`src/rtl/seq_booth_mult_pkg.sv`:
```
// ============================================================================
// Module : seq_mult_pkg
// Brief  : Shared types and helpers for the sequential Booth multiplier family
// Rev    : 1.0  initial release
// ============================================================================
`default_nettype none

package seq_mult_pkg;

  // Controller states, explicit 2-bit encoding
  typedef enum logic [1:0] {
    IDLE = 2'd0,
    CALC = 2'd1,
    DONE = 2'd2
  } state_e;

  // Radix-2 Booth recoding of one multiplier bit pair
  typedef enum logic [1:0] {
    OP_NOP = 2'd0,
    OP_ADD = 2'd1,
    OP_SUB = 2'd2
  } booth_op_e;

  // Iteration counter width: must hold WIDTH+1
  function automatic int cnt_w(input int width);
    return $clog2(width + 2);
  endfunction

  // {Q[0],Q-1} -> operation applied to the accumulator
  function automatic booth_op_e booth_decode(input logic q0, input logic qm1);
    case ({q0, qm1})
      2'b01:   return OP_ADD;
      2'b10:   return OP_SUB;
      default: return OP_NOP;
    endcase
  endfunction

endpackage

`default_nettype wire

```
`src/rtl/seq_booth_mult_booth_step.sv`:
```
// ============================================================================
// Module : booth_step
// Brief  : One combinational radix-2 Booth iteration: conditional add/sub of
//          the extended multiplicand, then arithmetic shift of {A,Q,Q-1}
// Rev    : 1.0  initial release
// ============================================================================
`default_nettype none

module booth_step
  import seq_mult_pkg::*;
#(
  parameter int WIDTH = 8
) (
  input  logic [WIDTH+1:0] i_a,
  input  logic [WIDTH:0]   i_q,
  input  logic             i_qm1,
  input  logic [WIDTH:0]   i_mcand,
  output logic [WIDTH+1:0] o_a,
  output logic [WIDTH:0]   o_q,
  output logic             o_qm1
);

  // Multiplicand is already WIDTH+1 bits two's complement; one more sign bit
  // lets the accumulator absorb subtraction of the most negative value.
  logic [WIDTH+1:0] w_mcand_sx;
  logic [WIDTH+1:0] w_sum;

  assign w_mcand_sx = {i_mcand[WIDTH], i_mcand};

  // Add/sub selected by the Booth pair, then shift right keeping A's sign
  always_comb begin
    w_sum = i_a;
    case (booth_decode(i_q[0], i_qm1))
      OP_ADD:  w_sum = i_a + w_mcand_sx;
      OP_SUB:  w_sum = i_a - w_mcand_sx;
      default: w_sum = i_a;
    endcase
    {o_a, o_q, o_qm1} = {w_sum[WIDTH+1], w_sum, i_q};
  end

endmodule

`default_nettype wire

```
`src/rtl/seq_booth_mult.sv`:
```
// ============================================================================
// Module : seq_booth_mult
// Brief  : WIDTH x WIDTH sequential radix-2 Booth multiplier, one iteration
//          per clock, signed/unsigned per operation, busy/done handshake
// Rev    : 1.0  initial release
// ============================================================================
`default_nettype none

module seq_booth_mult
  import seq_mult_pkg::*;
#(
  parameter int WIDTH = 8
) (
  input  logic                 clk,
  input  logic                 rst_n,
  input  logic                 St,
  input  logic                 sgn,
  input  logic [WIDTH-1:0]     Mplier,
  input  logic [WIDTH-1:0]     Mcand,
  output logic [2*WIDTH-1:0]   Prod,
  output logic                 busy,
  output logic                 done
);

  localparam int               CNT_W    = cnt_w(WIDTH);
  localparam logic [CNT_W-1:0] CNT_LOAD = CNT_W'(WIDTH + 1);

  state_e               state_q, state_d;
  logic [WIDTH+1:0]     a_q, a_d;
  logic [WIDTH:0]       q_q, q_d;
  logic                 qm1_q, qm1_d;
  logic [WIDTH:0]       mcand_q, mcand_d;
  logic [CNT_W-1:0]     cnt_q, cnt_d;
  logic [2*WIDTH-1:0]   prod_q, prod_d;
  logic                 busy_q, busy_d;
  logic                 done_q, done_d;

  logic [WIDTH+1:0]     step_a;
  logic [WIDTH:0]       step_q;
  logic                 step_qm1;

  // Extending by one bit makes both modes a plain (WIDTH+1)-bit signed multiply
  function automatic logic [WIDTH:0] extend(input logic [WIDTH-1:0] v, input logic s);
    return {s & v[WIDTH-1], v};
  endfunction

  booth_step #(
    .WIDTH (WIDTH)
  ) u_step (
    .i_a     (a_q),
    .i_q     (q_q),
    .i_qm1   (qm1_q),
    .i_mcand (mcand_q),
    .o_a     (step_a),
    .o_q     (step_q),
    .o_qm1   (step_qm1)
  );

  // Next-state logic: load in IDLE, iterate in CALC, publish result from DONE
  always_comb begin
    state_d = state_q;
    a_d     = a_q;
    q_d     = q_q;
    qm1_d   = qm1_q;
    mcand_d = mcand_q;
    cnt_d   = cnt_q;
    prod_d  = prod_q;
    busy_d  = busy_q;
    done_d  = 1'b0;
    case (state_q)
      IDLE: begin
        if (St) begin
          mcand_d = extend(Mcand, sgn);
          q_d     = extend(Mplier, sgn);
          a_d     = '0;
          qm1_d   = 1'b0;
          cnt_d   = CNT_LOAD;
          busy_d  = 1'b1;
          state_d = CALC;
        end
      end
      CALC: begin
        a_d   = step_a;
        q_d   = step_q;
        qm1_d = step_qm1;
        cnt_d = cnt_q - CNT_W'(1);
        if (cnt_d == '0) begin
          state_d = DONE;
        end
      end
      DONE: begin
        // Low 2*WIDTH bits of {A,Q} are the exact product in either mode
        prod_d  = {a_q[WIDTH-2:0], q_q};
        done_d  = 1'b1;
        busy_d  = 1'b0;
        state_d = IDLE;
      end
      default: begin
        busy_d  = 1'b0;
        state_d = IDLE;
      end
    endcase
  end

  // State and datapath registers; reset aborts any operation in flight
  always_ff @(posedge clk or negedge rst_n) begin
    if (!rst_n) begin
      state_q <= IDLE;
      a_q     <= '0;
      q_q     <= '0;
      qm1_q   <= 1'b0;
      mcand_q <= '0;
      cnt_q   <= '0;
      prod_q  <= '0;
      busy_q  <= 1'b0;
      done_q  <= 1'b0;
    end else begin
      state_q <= state_d;
      a_q     <= a_d;
      q_q     <= q_d;
      qm1_q   <= qm1_d;
      mcand_q <= mcand_d;
      cnt_q   <= cnt_d;
      prod_q  <= prod_d;
      busy_q  <= busy_d;
      done_q  <= done_d;
    end
  end

  assign Prod = prod_q;
  assign busy = busy_q;
  assign done = done_q;

endmodule

`default_nettype wire

```
`config.mk`:
```
export PLATFORM = ihp-sg13g2
export DESIGN_NAME = seq_booth_mult
export DESIGN_NICKNAME = d
export VERILOG_FILES = /design/src/rtl/seq_booth_mult_pkg.sv /design/src/rtl/seq_booth_mult_booth_step.sv /design/src/rtl/seq_booth_mult.sv
export SDC_FILE = /design/constraint.sdc
export NUM_CORES = 1
export LEC_CHECK = 0
export BUFFER_PORTS_ARGS = -buffer_cell sg13g2_buf_2
export CAP_MARGIN = 0
export CORE_ASPECT_RATIO = 2
export CORE_MARGIN = 24
export CORE_UTILIZATION = 45
export CTS_CLUSTER_SIZE = 5
export DETAILED_ROUTE_END_ITERATION = 10
export PLACE_DENSITY = 0.7
export SLEW_MARGIN = 40
export SYNTH_ARGS = -nofsm -noshare
export SYNTH_HDL_FRONTEND = slang
export SYNTH_HIERARCHICAL = 1
export SYNTH_SLANG_ARGS = --single-unit
export TNS_END_PERCENT = 30
```
`constraint.sdc`:
```
create_clock -name clk -period 1.7 [get_ports clk]
set_input_delay 0.34 -clock clk [delete_from_list [all_inputs] [get_ports clk]]
set_output_delay 0.34 -clock clk [all_outputs]
set_load 0.02 [all_outputs]
```
# ---- Yosys cells after proc, flatten, opt, wreduce, memory -nomap -nowiden
# Cells that the tools add are included.
dict set report op_classes {
  n_addsub 3
  eq_ne 8
  muxes 16
  n_bitwise 3
  n_reduce_logical 7
}
# operator n
set op_table {}
lappend op_table {{case mux 10 bit (2 select lines)} 2}
lappend op_table {{case mux 9 bit (2 select lines)} 1}
lappend op_table {{adder 10 bit} 1}
lappend op_table {{two-way mux 10 bit} 1}
lappend op_table {{subtractor 10 bit} 1}
lappend op_table {{two-way mux 9 bit} 1}
lappend op_table {{case mux 2 bit (2 select lines)} 2}
lappend op_table {{case mux 4 bit (2 select lines)} 1}
lappend op_table {{AND reduction 2 bit} 4}
lappend op_table {{== test 2 x 1 -> 1 bit, second input constant} 3}
lappend op_table {{== test 2 bit, second input constant} 3}
lappend op_table {{zero test 4 bit} 1}
lappend op_table {{two-way mux 2 bit} 2}
lappend op_table {{two-way mux 4 bit} 1}
lappend op_table {{inequality test 2 bit, second input constant} 2}
lappend op_table {{case mux 1 bit (2 select lines)} 2}
lappend op_table {{subtractor 4 x 1 -> 4 bit, second input constant} 1}
lappend op_table {{two-way mux 1 bit} 3}
lappend op_table {{bitwise AND 1 bit} 2}
lappend op_table {{zero test 2 bit} 1}
lappend op_table {{nonzero test 2 bit} 1}
lappend op_table {{NOT 1 bit} 1}
dict set report word_totals {
  regBits 53
  input_bits 20
  out_inout_bits 18
  elab_cells 46
}

# ---- Depth between registers and ports, before layout
# Gate-level depths: netlist of run 1.
dict set report logic_depth {
  word_depth 5
  depth_mapped 14
  mapped_depth_nobuf 12
}

# ---- By module
# Netlist of run 1, hierarchy kept.
# mod n_inst cells_per_inst area_per_inst_um2 seq_area_each_um2
set modules_own_cells {}
lappend modules_own_cells {seq_booth_mult 1 161 4020.6 2596.4}
lappend modules_own_cells {booth_step 1 145 1473.0 0.0}

# ---- Worst setup path after synthesis of run 1
# OpenSTA, ideal clock, no wires.
dict set report synth_timing {
  path_type {register -> register}
  from {register mcand_q[0]}
  to {register a_q[9]}
  setup_time_ns 0.117
  arrival_ns 1.786
  t_required_ns 1.583
  path_slack_ns -0.202
  path_stages_with_launch 15
  n_path_buf 2
  period_less_slack_ns 1.902
  cell_sequence {dfrbpq_1 -> buf_8 -> nor4_2 -> nor2_1 -> xnor2_1 -> nand3_1 -> a22oi_1 -> nor2_2 -> a221oi_1 -> nand3_1 -> a22oi_1 -> xnor2_1 -> buf_1 -> and2_1 -> a21o_1}
}
dict set report synth_via {
  elab_chain_len 3
  elab_cells_between_ends 4
  cone_classes {add/sub (2); mux (2)}
}
# element line
set synth_rtl {}
lappend synth_rtl {{start: declaration} seq_booth_mult.sv:32} ;# logic [WIDTH:0] mcand_q, mcand_d;
lappend synth_rtl {{start signal: assignment} seq_booth_mult.sv:122} ;# mcand_q <= mcand_d;
lappend synth_rtl {{subtractor 10 bit / adder 10 bit (equally long branches)} {seq_booth_mult_booth_step.sv:35, seq_booth_mult_booth_step.sv:34}}
lappend synth_rtl {{case mux 10 bit (2 select lines) (*)} seq_booth_mult_booth_step.sv:33} ;# case (booth_decode(i_q[0], i_qm1))
lappend synth_rtl {{via step_a[8]} seq_booth_mult.sv:38} ;# logic [WIDTH+1:0] step_a;
lappend synth_rtl {{case mux 10 bit (2 select lines) (*)} seq_booth_mult.sv:70} ;# case (state_q)
lappend synth_rtl {{end signal: assignment} seq_booth_mult.sv:109} ;# a_q <= '0;
lappend synth_rtl {{end signal: assignment} seq_booth_mult.sv:119} ;# a_q <= a_d;
lappend synth_rtl {{end: declaration} seq_booth_mult.sv:29} ;# logic [WIDTH+1:0] a_q, a_d;
# Mark *: on every way through the listed nets, which the timed path passes. The rest lies on a longest branch.
# A chain may end at the register's enable or synchronous reset.

# ---- Worst setup path after layout of run 1
dict set report layout_timing {
  from {register mcand_q[3]}
  to {register a_q[9]}
}
# The elaborated chain is that of the path after synthesis.

==> results_dict.tcl, run 1 <==
set metrics [dict create \
    fin_ws_ns -0.214 \
    pin_count 38 \
    antenna_found_initial 0 \
    whs_endpoint "Prod[13]" \
    crit_start "mcand_q[3]" \
    synth_cell_types 33 \
    drv_cap 0 \
    yosysWarnings 4 \
    seqCellArea_mm2 0.00261 \
    hpwlAfterDp_um 8370 \
    die_area_mm2 0.0258 \
    rsz0062_at_grt "true" \
    htreeDepth 3 \
    layout-drive-gt1-share_pct 20.5 \
    remaining_drc_errors 0 \
    crit_fanout 4 \
    finalCriticalPeriod_ns 1.91 \
    grt_max_degree 9 \
    cts_root_buf "buf_8" \
    worstSkewPairLatency_ns 0.18 \
    numCtsBuffers 9 \
    hold_class "reg -> reg" \
    grt_pass1_vias 2605 \
    start_kind "flip-flop" \
    cts.sinks 53 \
    gr-total-overflow 0 \
    clkTransAtPathRegs_ns 0.03 \
    cp_common_cell "nor4_2" \
    routedWlPerCell_um 25.1 \
    drv_fanout 0 \
    drt_iter0_markers 161 \
    dr_wl_metal3_um 3520 \
    syn_inst 306 \
    drt_wl_total_um 10700 \
    fin_crit_sh_pct 113 \
    seq_area_frac_synth_pct 47.3 \
    vias 2604 \
    relSlewSlack_pct 90.0 \
    critPathMaxStageDelay_ns 0.21 \
    die_w_um 126 \
    syn_nets 326 \
    timing.critical_path.to_type "flip-flop" \
    setup_viol 8 \
    final_common_cell "buf_1" \
    placed_cells_incl_taps 399 \
    num_antenna_cells 0 \
    hold_depth 1 \
    critPathSlowestCell "nor4_2" \
    start_util_pct 46.7 \
    die_h_um 204 \
    multi_input_area_mm2 0.00263 \
    mostFrequentLayoutCells "72 x buf_1, 52 x buf_2, 48 x dfrbpq_1, 39 x mux2_1, 20 x inv_1" \
    cts.path.max_buffers 2 \
    fin_cells 425 \
    cp_num_buf_inv 3 \
    postSynthAreaPerCell_um2 18.0 \
    grt_usage_pct 5.97 \
    pre_cts_slack_ns -0.276 \
    antenna_left 0 \
    synth.cell_area_mm2 0.00549 \
    n_tap_cell 0 \
    r2r_start "mcand_q[3]" \
    reg2reg_to "a_q[9]" \
    fillCellCount 672 \
    utilization_pct 56.0 \
    path_class "reg -> reg" \
    ys_seq_elements 53 \
    gp_congestion 0.521 \
    grt_pass1_wl_um 16900 \
    violations "negative setup slack" \
    vias_per_cell 6.13 \
    area_growth_pct 19.8 \
    skew_ns 0.00275 \
    drv_slew 0 \
    rows 40 \
    min_from "Prod[13]" \
    first_pass_iters 4 \
    metal2_length_um 6230 \
    finalHoldViolations 0 \
    reg2reg_depth 15 \
    cp_top_family "simple AND/OR/NAND/NOR gates" \
    cts_tree "built" \
    tightest_slew_ns 0.250 \
    rrSetupSlack_ns -0.21 \
    crit_chain "nor4_2 > buf_2 > nor4_2 > nor4_2 > buf_1 > nand3_1 > nand2_1 > nor2_2 > a221oi_1 > buf_2 > nand3_1 > a22oi_1 > xnor2_1 > and2_1 > a21o_1" \
    io_buffers 37 \
    worstPathRequired_ns 1.76 \
    cp.arrival_ns 1.97 \
    core_mm2 0.0118 \
    dr_wl_metal4_um 891 \
    final_nets 444 \
    max_freq_ghz 0.522 \
    outcome "finished with violations" \
]
==> synthesized netlist by cell type, drive strengths merged <==
| library cell | number | area share (%) |
|---|---|---|
| buf | 19 | 4.1 |
| a22oi | 10 | 2.0 |
| xor2 | 5 | 1.3 |
| or3 | 1 | 0.23 |
| and3 | 2 | 0.46 |
| nand3 | 8 | 1.3 |
| xnor2 | 17 | 4.5 |
| nor2b | 5 | 0.89 |
| o21ai | 14 | 2.3 |
| a21oi | 13 | 2.1 |
| and2 | 14 | 2.3 |
| a221oi | 4 | 1.1 |
| nand3b | 1 | 0.23 |
| or2 | 4 | 0.69 |
| nand2b | 7 | 1.2 |
| nor4 | 6 | 1.8 |
| and4 | 1 | 0.26 |
| nor3 | 10 | 1.8 |
| inv | 17 | 1.7 |
| or4 | 3 | 0.79 |
| a21o | 17 | 3.9 |
| nor2 | 21 | 3.0 |
| dfrbpq | 53 | 47 |
| nand2 | 15 | 2.0 |
| mux2 | 39 | 13 |
==> cell type report <==
| type | instances | share of cell area [%] |
|---|---|---|
| repair buffers | 126 | 15.7 |
| flip-flops and latches | 53 | 39.6 |
| clock inverters | 3 | 0.248 |
| multi-input cells | 217 | 39.9 |
| inverters | 17 | 1.41 |
| clock buffers | 9 | 3.22 |
==> worst max-delay path by stage <==
stage          slack [ns]  cells past startpoint     end
2_1_floorplan       -0.14                     14  a_q[9]
3_3_place_gp        -0.22                     13  a_q[7]
4_1_cts             -0.16                     14  a_q[9]
5_1_grt             -0.35                     14  a_q[9]
3_5_place_dp        -0.28                     13  a_q[7]
6_report            -0.21                     15  a_q[9]
==> layer usage <==
layer	vias up	share of wire (%)	GRT usage (%)
Metal5	-	0.16	0
Metal3	122	33	7.01
Metal4	2	8.4	0.860
Metal1	1338	-	-
Metal2	1142	58	17.3
==> cells by family (layout without fill, tap and decap cells) <==
group,Yosys count,after routing,share of synthesized area (%)
buffers and inverters,36,155,5.75
AOI/OAI and AO/OA,58,58,11.4
and+or+nand+nor,98,98,16.9
muxes,39,39,12.9
DFF,53,53,47.3
xor gates and xnor gates,22,22,5.81
==> state kept, by name, summed over array words and instances, names as in the netlist, 2 cells and up <==
| signal | flops |
|---|---|
| q_q | 9 |
| mcand_q | 9 |
| cnt_q | 4 |
| state_q | 2 |
| a_q | 10 |
| Prod | 16 |
==> what timing repair did <==
action | CTS | global route
hold buffers | 0 | 0
endpoints found under the setup margin | 7 | 9
setup buffers | 10 | 4
pin swaps | 12 | 10
gates resized for setup | 13 | 7
==> through the flow <==
step                area, um^2  hold WS [ns]  TNS, ns
floorplan                 5500         0.301   -0.320
global placement          6170         0.307    -1.22
detailed placement        6170         0.309    -1.44
CTS                       6530         0.318   -0.855
global route              6580         0.323    -2.26
finish                    6580         0.314    -1.19
Power of run 1 is left out: the tool's default activity adds up to more than one toggle a clock period on the data nets, which glitch-free logic cannot reach.
==> run 2: changes to the inputs <==
--- a/config.mk
+++ b/config.mk
@@ -12,7 +12,7 @@
 export CORE_UTILIZATION = 45
 export CTS_CLUSTER_SIZE = 5
 export DETAILED_ROUTE_END_ITERATION = 10
-export PLACE_DENSITY = 0.7
+export PLACE_DENSITY = 0.76
 export SLEW_MARGIN = 40
 export SYNTH_ARGS = -nofsm -noshare
 export SYNTH_HDL_FRONTEND = slang
==> run 2 against run 1 <==
  * The run still ends with negative setup slack unresolved
  * Via count is essentially flat
  * Maximum frequency increased by 0.35%
  * Sequential cell count unchanged
  * Utilization rose by 0.093 points
  * Final area up 0.17%
  * Sequential share of layout area decreased by 0.065 points
  * First-iteration DRC count down 3.7%
  * Count of clock-buffer cells in the layout is the same
  * Final cell count is 1.2% lower
  * Critical path depth up 1
  * Global-route usage barely moved
  * Critical endpoint unchanged
  * Largest cell class unchanged
==> results_dict.tcl, run 2 (synthesized netlist as in run 1, its figures left out) <==
set metrics [dict create \
    outcome "finished with violations" \
    violations "negative setup slack" \
    n_tap_cell 0 \
    mostFrequentLayoutCells "67 x buf_1, 49 x buf_2, 48 x dfrbpq_1, 39 x mux2_1, 20 x inv_1" \
    cts_root_buf "buf_8" \
    rsz0062_at_grt "true" \
    grt_max_degree 9 \
    crit_fanout 8 \
    start_util_pct 46.7 \
    core_mm2 0.0118 \
    tightest_slew_ns 0.267 \
    area_growth_pct 20.0 \
    num_antenna_cells 0 \
    placed_cells_incl_taps 393 \
    grt_pass1_vias 2550 \
    cts_tree "built" \
    first_pass_iters 4 \
    die_w_um 126 \
    pin_count 38 \
    gp_congestion 0.478 \
    max_freq_ghz 0.524 \
    worstPathRequired_ns 1.76 \
    drt_wl_total_um 10800 \
    grt_usage_pct 6.00 \
    cp.arrival_ns 1.97 \
    cts.path.max_buffers 2 \
    gr-total-overflow 0 \
    die_h_um 204 \
    grt_pass1_wl_um 17100 \
    drv_fanout 0 \
    die_area_mm2 0.0258 \
    drv_slew 0 \
    finalHoldViolations 0 \
    relSlewSlack_pct 89.4 \
    path_class "reg -> reg" \
    antenna_found_initial 0 \
    start_kind "flip-flop" \
    io_buffers 37 \
    layout-drive-gt1-share_pct 21.0 \
    fin_crit_sh_pct 112 \
    htreeDepth 3 \
    fillCellCount 640 \
    finalCriticalPeriod_ns 1.91 \
    skew_ns 0.00302 \
    remaining_drc_errors 0 \
    drv_cap 0 \
    worstSkewPairLatency_ns 0.18 \
    rows 40 \
    numCtsBuffers 9 \
    largest_reg_flops 16 \
    pre_cts_slack_ns -0.268 \
    fin_ws_ns -0.207 \
    hold_class "reg -> reg" \
    final_common_cell "buf_1" \
    cts.sinks 53 \
    drt_iter0_markers 155 \
    hpwlAfterDp_um 8430 \
    clkTransAtPathRegs_ns 0.03 \
    timing.critical_path.to_type "flip-flop" \
    fin_cells 420 \
    routedWlPerCell_um 25.7 \
    vias 2602 \
    setup_viol 5 \
    antenna_left 0 \
    vias_per_cell 6.20 \
    final_nets 439 \
]
==> run 2: worst max-delay path, stage by stage, from the launching register on <==
cell	delay, ns
dfrbpq_2	0.19
nand2b_1	0.07
buf_4	0.11
buf_1	0.10
a21oi_2	0.07
nor3_2	0.12
a221oi_1	0.09
buf_2	0.11
a22oi_1	0.11
nor2_2	0.08
a221oi_1	0.14
buf_2	0.12
nand3_1	0.07
a22oi_1	0.10
xnor2_1	0.12
and2_1	0.11
a21o_1	0.06
==> run 2: layout make-up <==
type                            count  area, um^2  share of cell area [%]
Multi-Input combinational cell    217        2640                    40.0
Sequential cell                    53        2610                    39.5
Timing Repair Buffer              121        1030                    15.6
Clock buffer                        9         212                    3.22
Inverter                           17        92.5                    1.40
Clock inverter                      3        16.3                   0.248
==> run 2: routing by layer <==
layer | track usage [%] | wire length [um] | vias to the layer above
Metal5 | 0 | 5 | -
Metal4 | 0.537 | 907 | 6
Metal3 | 6.83 | 3490 | 113
Metal1 | - | - | 1336
Metal2 | 18.0 | 6380 | 1147
==> run 2: worst paths after layout <==
kind,startpoint,endpoint,slack (ns),cells after the start
worst max-delay path,qm1_q,a_q[9],-0.21,16
worst min-delay path,Prod[12],Prod[12],0.31,1
worst max register to register,qm1_q,a_q[9],-0.21,16
worst min register to register,Prod[12],Prod[12],0.31,1
max in group asynchronous,rst_n,mcand_q[6],0.78,3
min in group asynchronous,rst_n,qm1_q,0.39,1
==> run 2: what timing repair did <==
action,4_1_cts,5_1_grt
pin swaps,17,15
setup buffers,14,1
gates cloned,0,0
gates resized for setup,8,12
endpoints found under the setup margin,7,7
hold buffers,0,0
==> run 2: per-stage QoR <==
stage	hold WS (ns)	utilization [%]	TNS [ns]	cell area [um^2]
after detailed placement	0.309	52.5	-1.27	6170
after CTS	0.318	55.7	-0.711	6540
after floorplan	0.301	-	-0.320	5500
after global placement	0.307	52.5	-0.897	6170
final	0.315	56.1	-0.830	6600
after global routing	0.328	56.1	-1.39	6600
Power of run 2 is left out for the same reason.
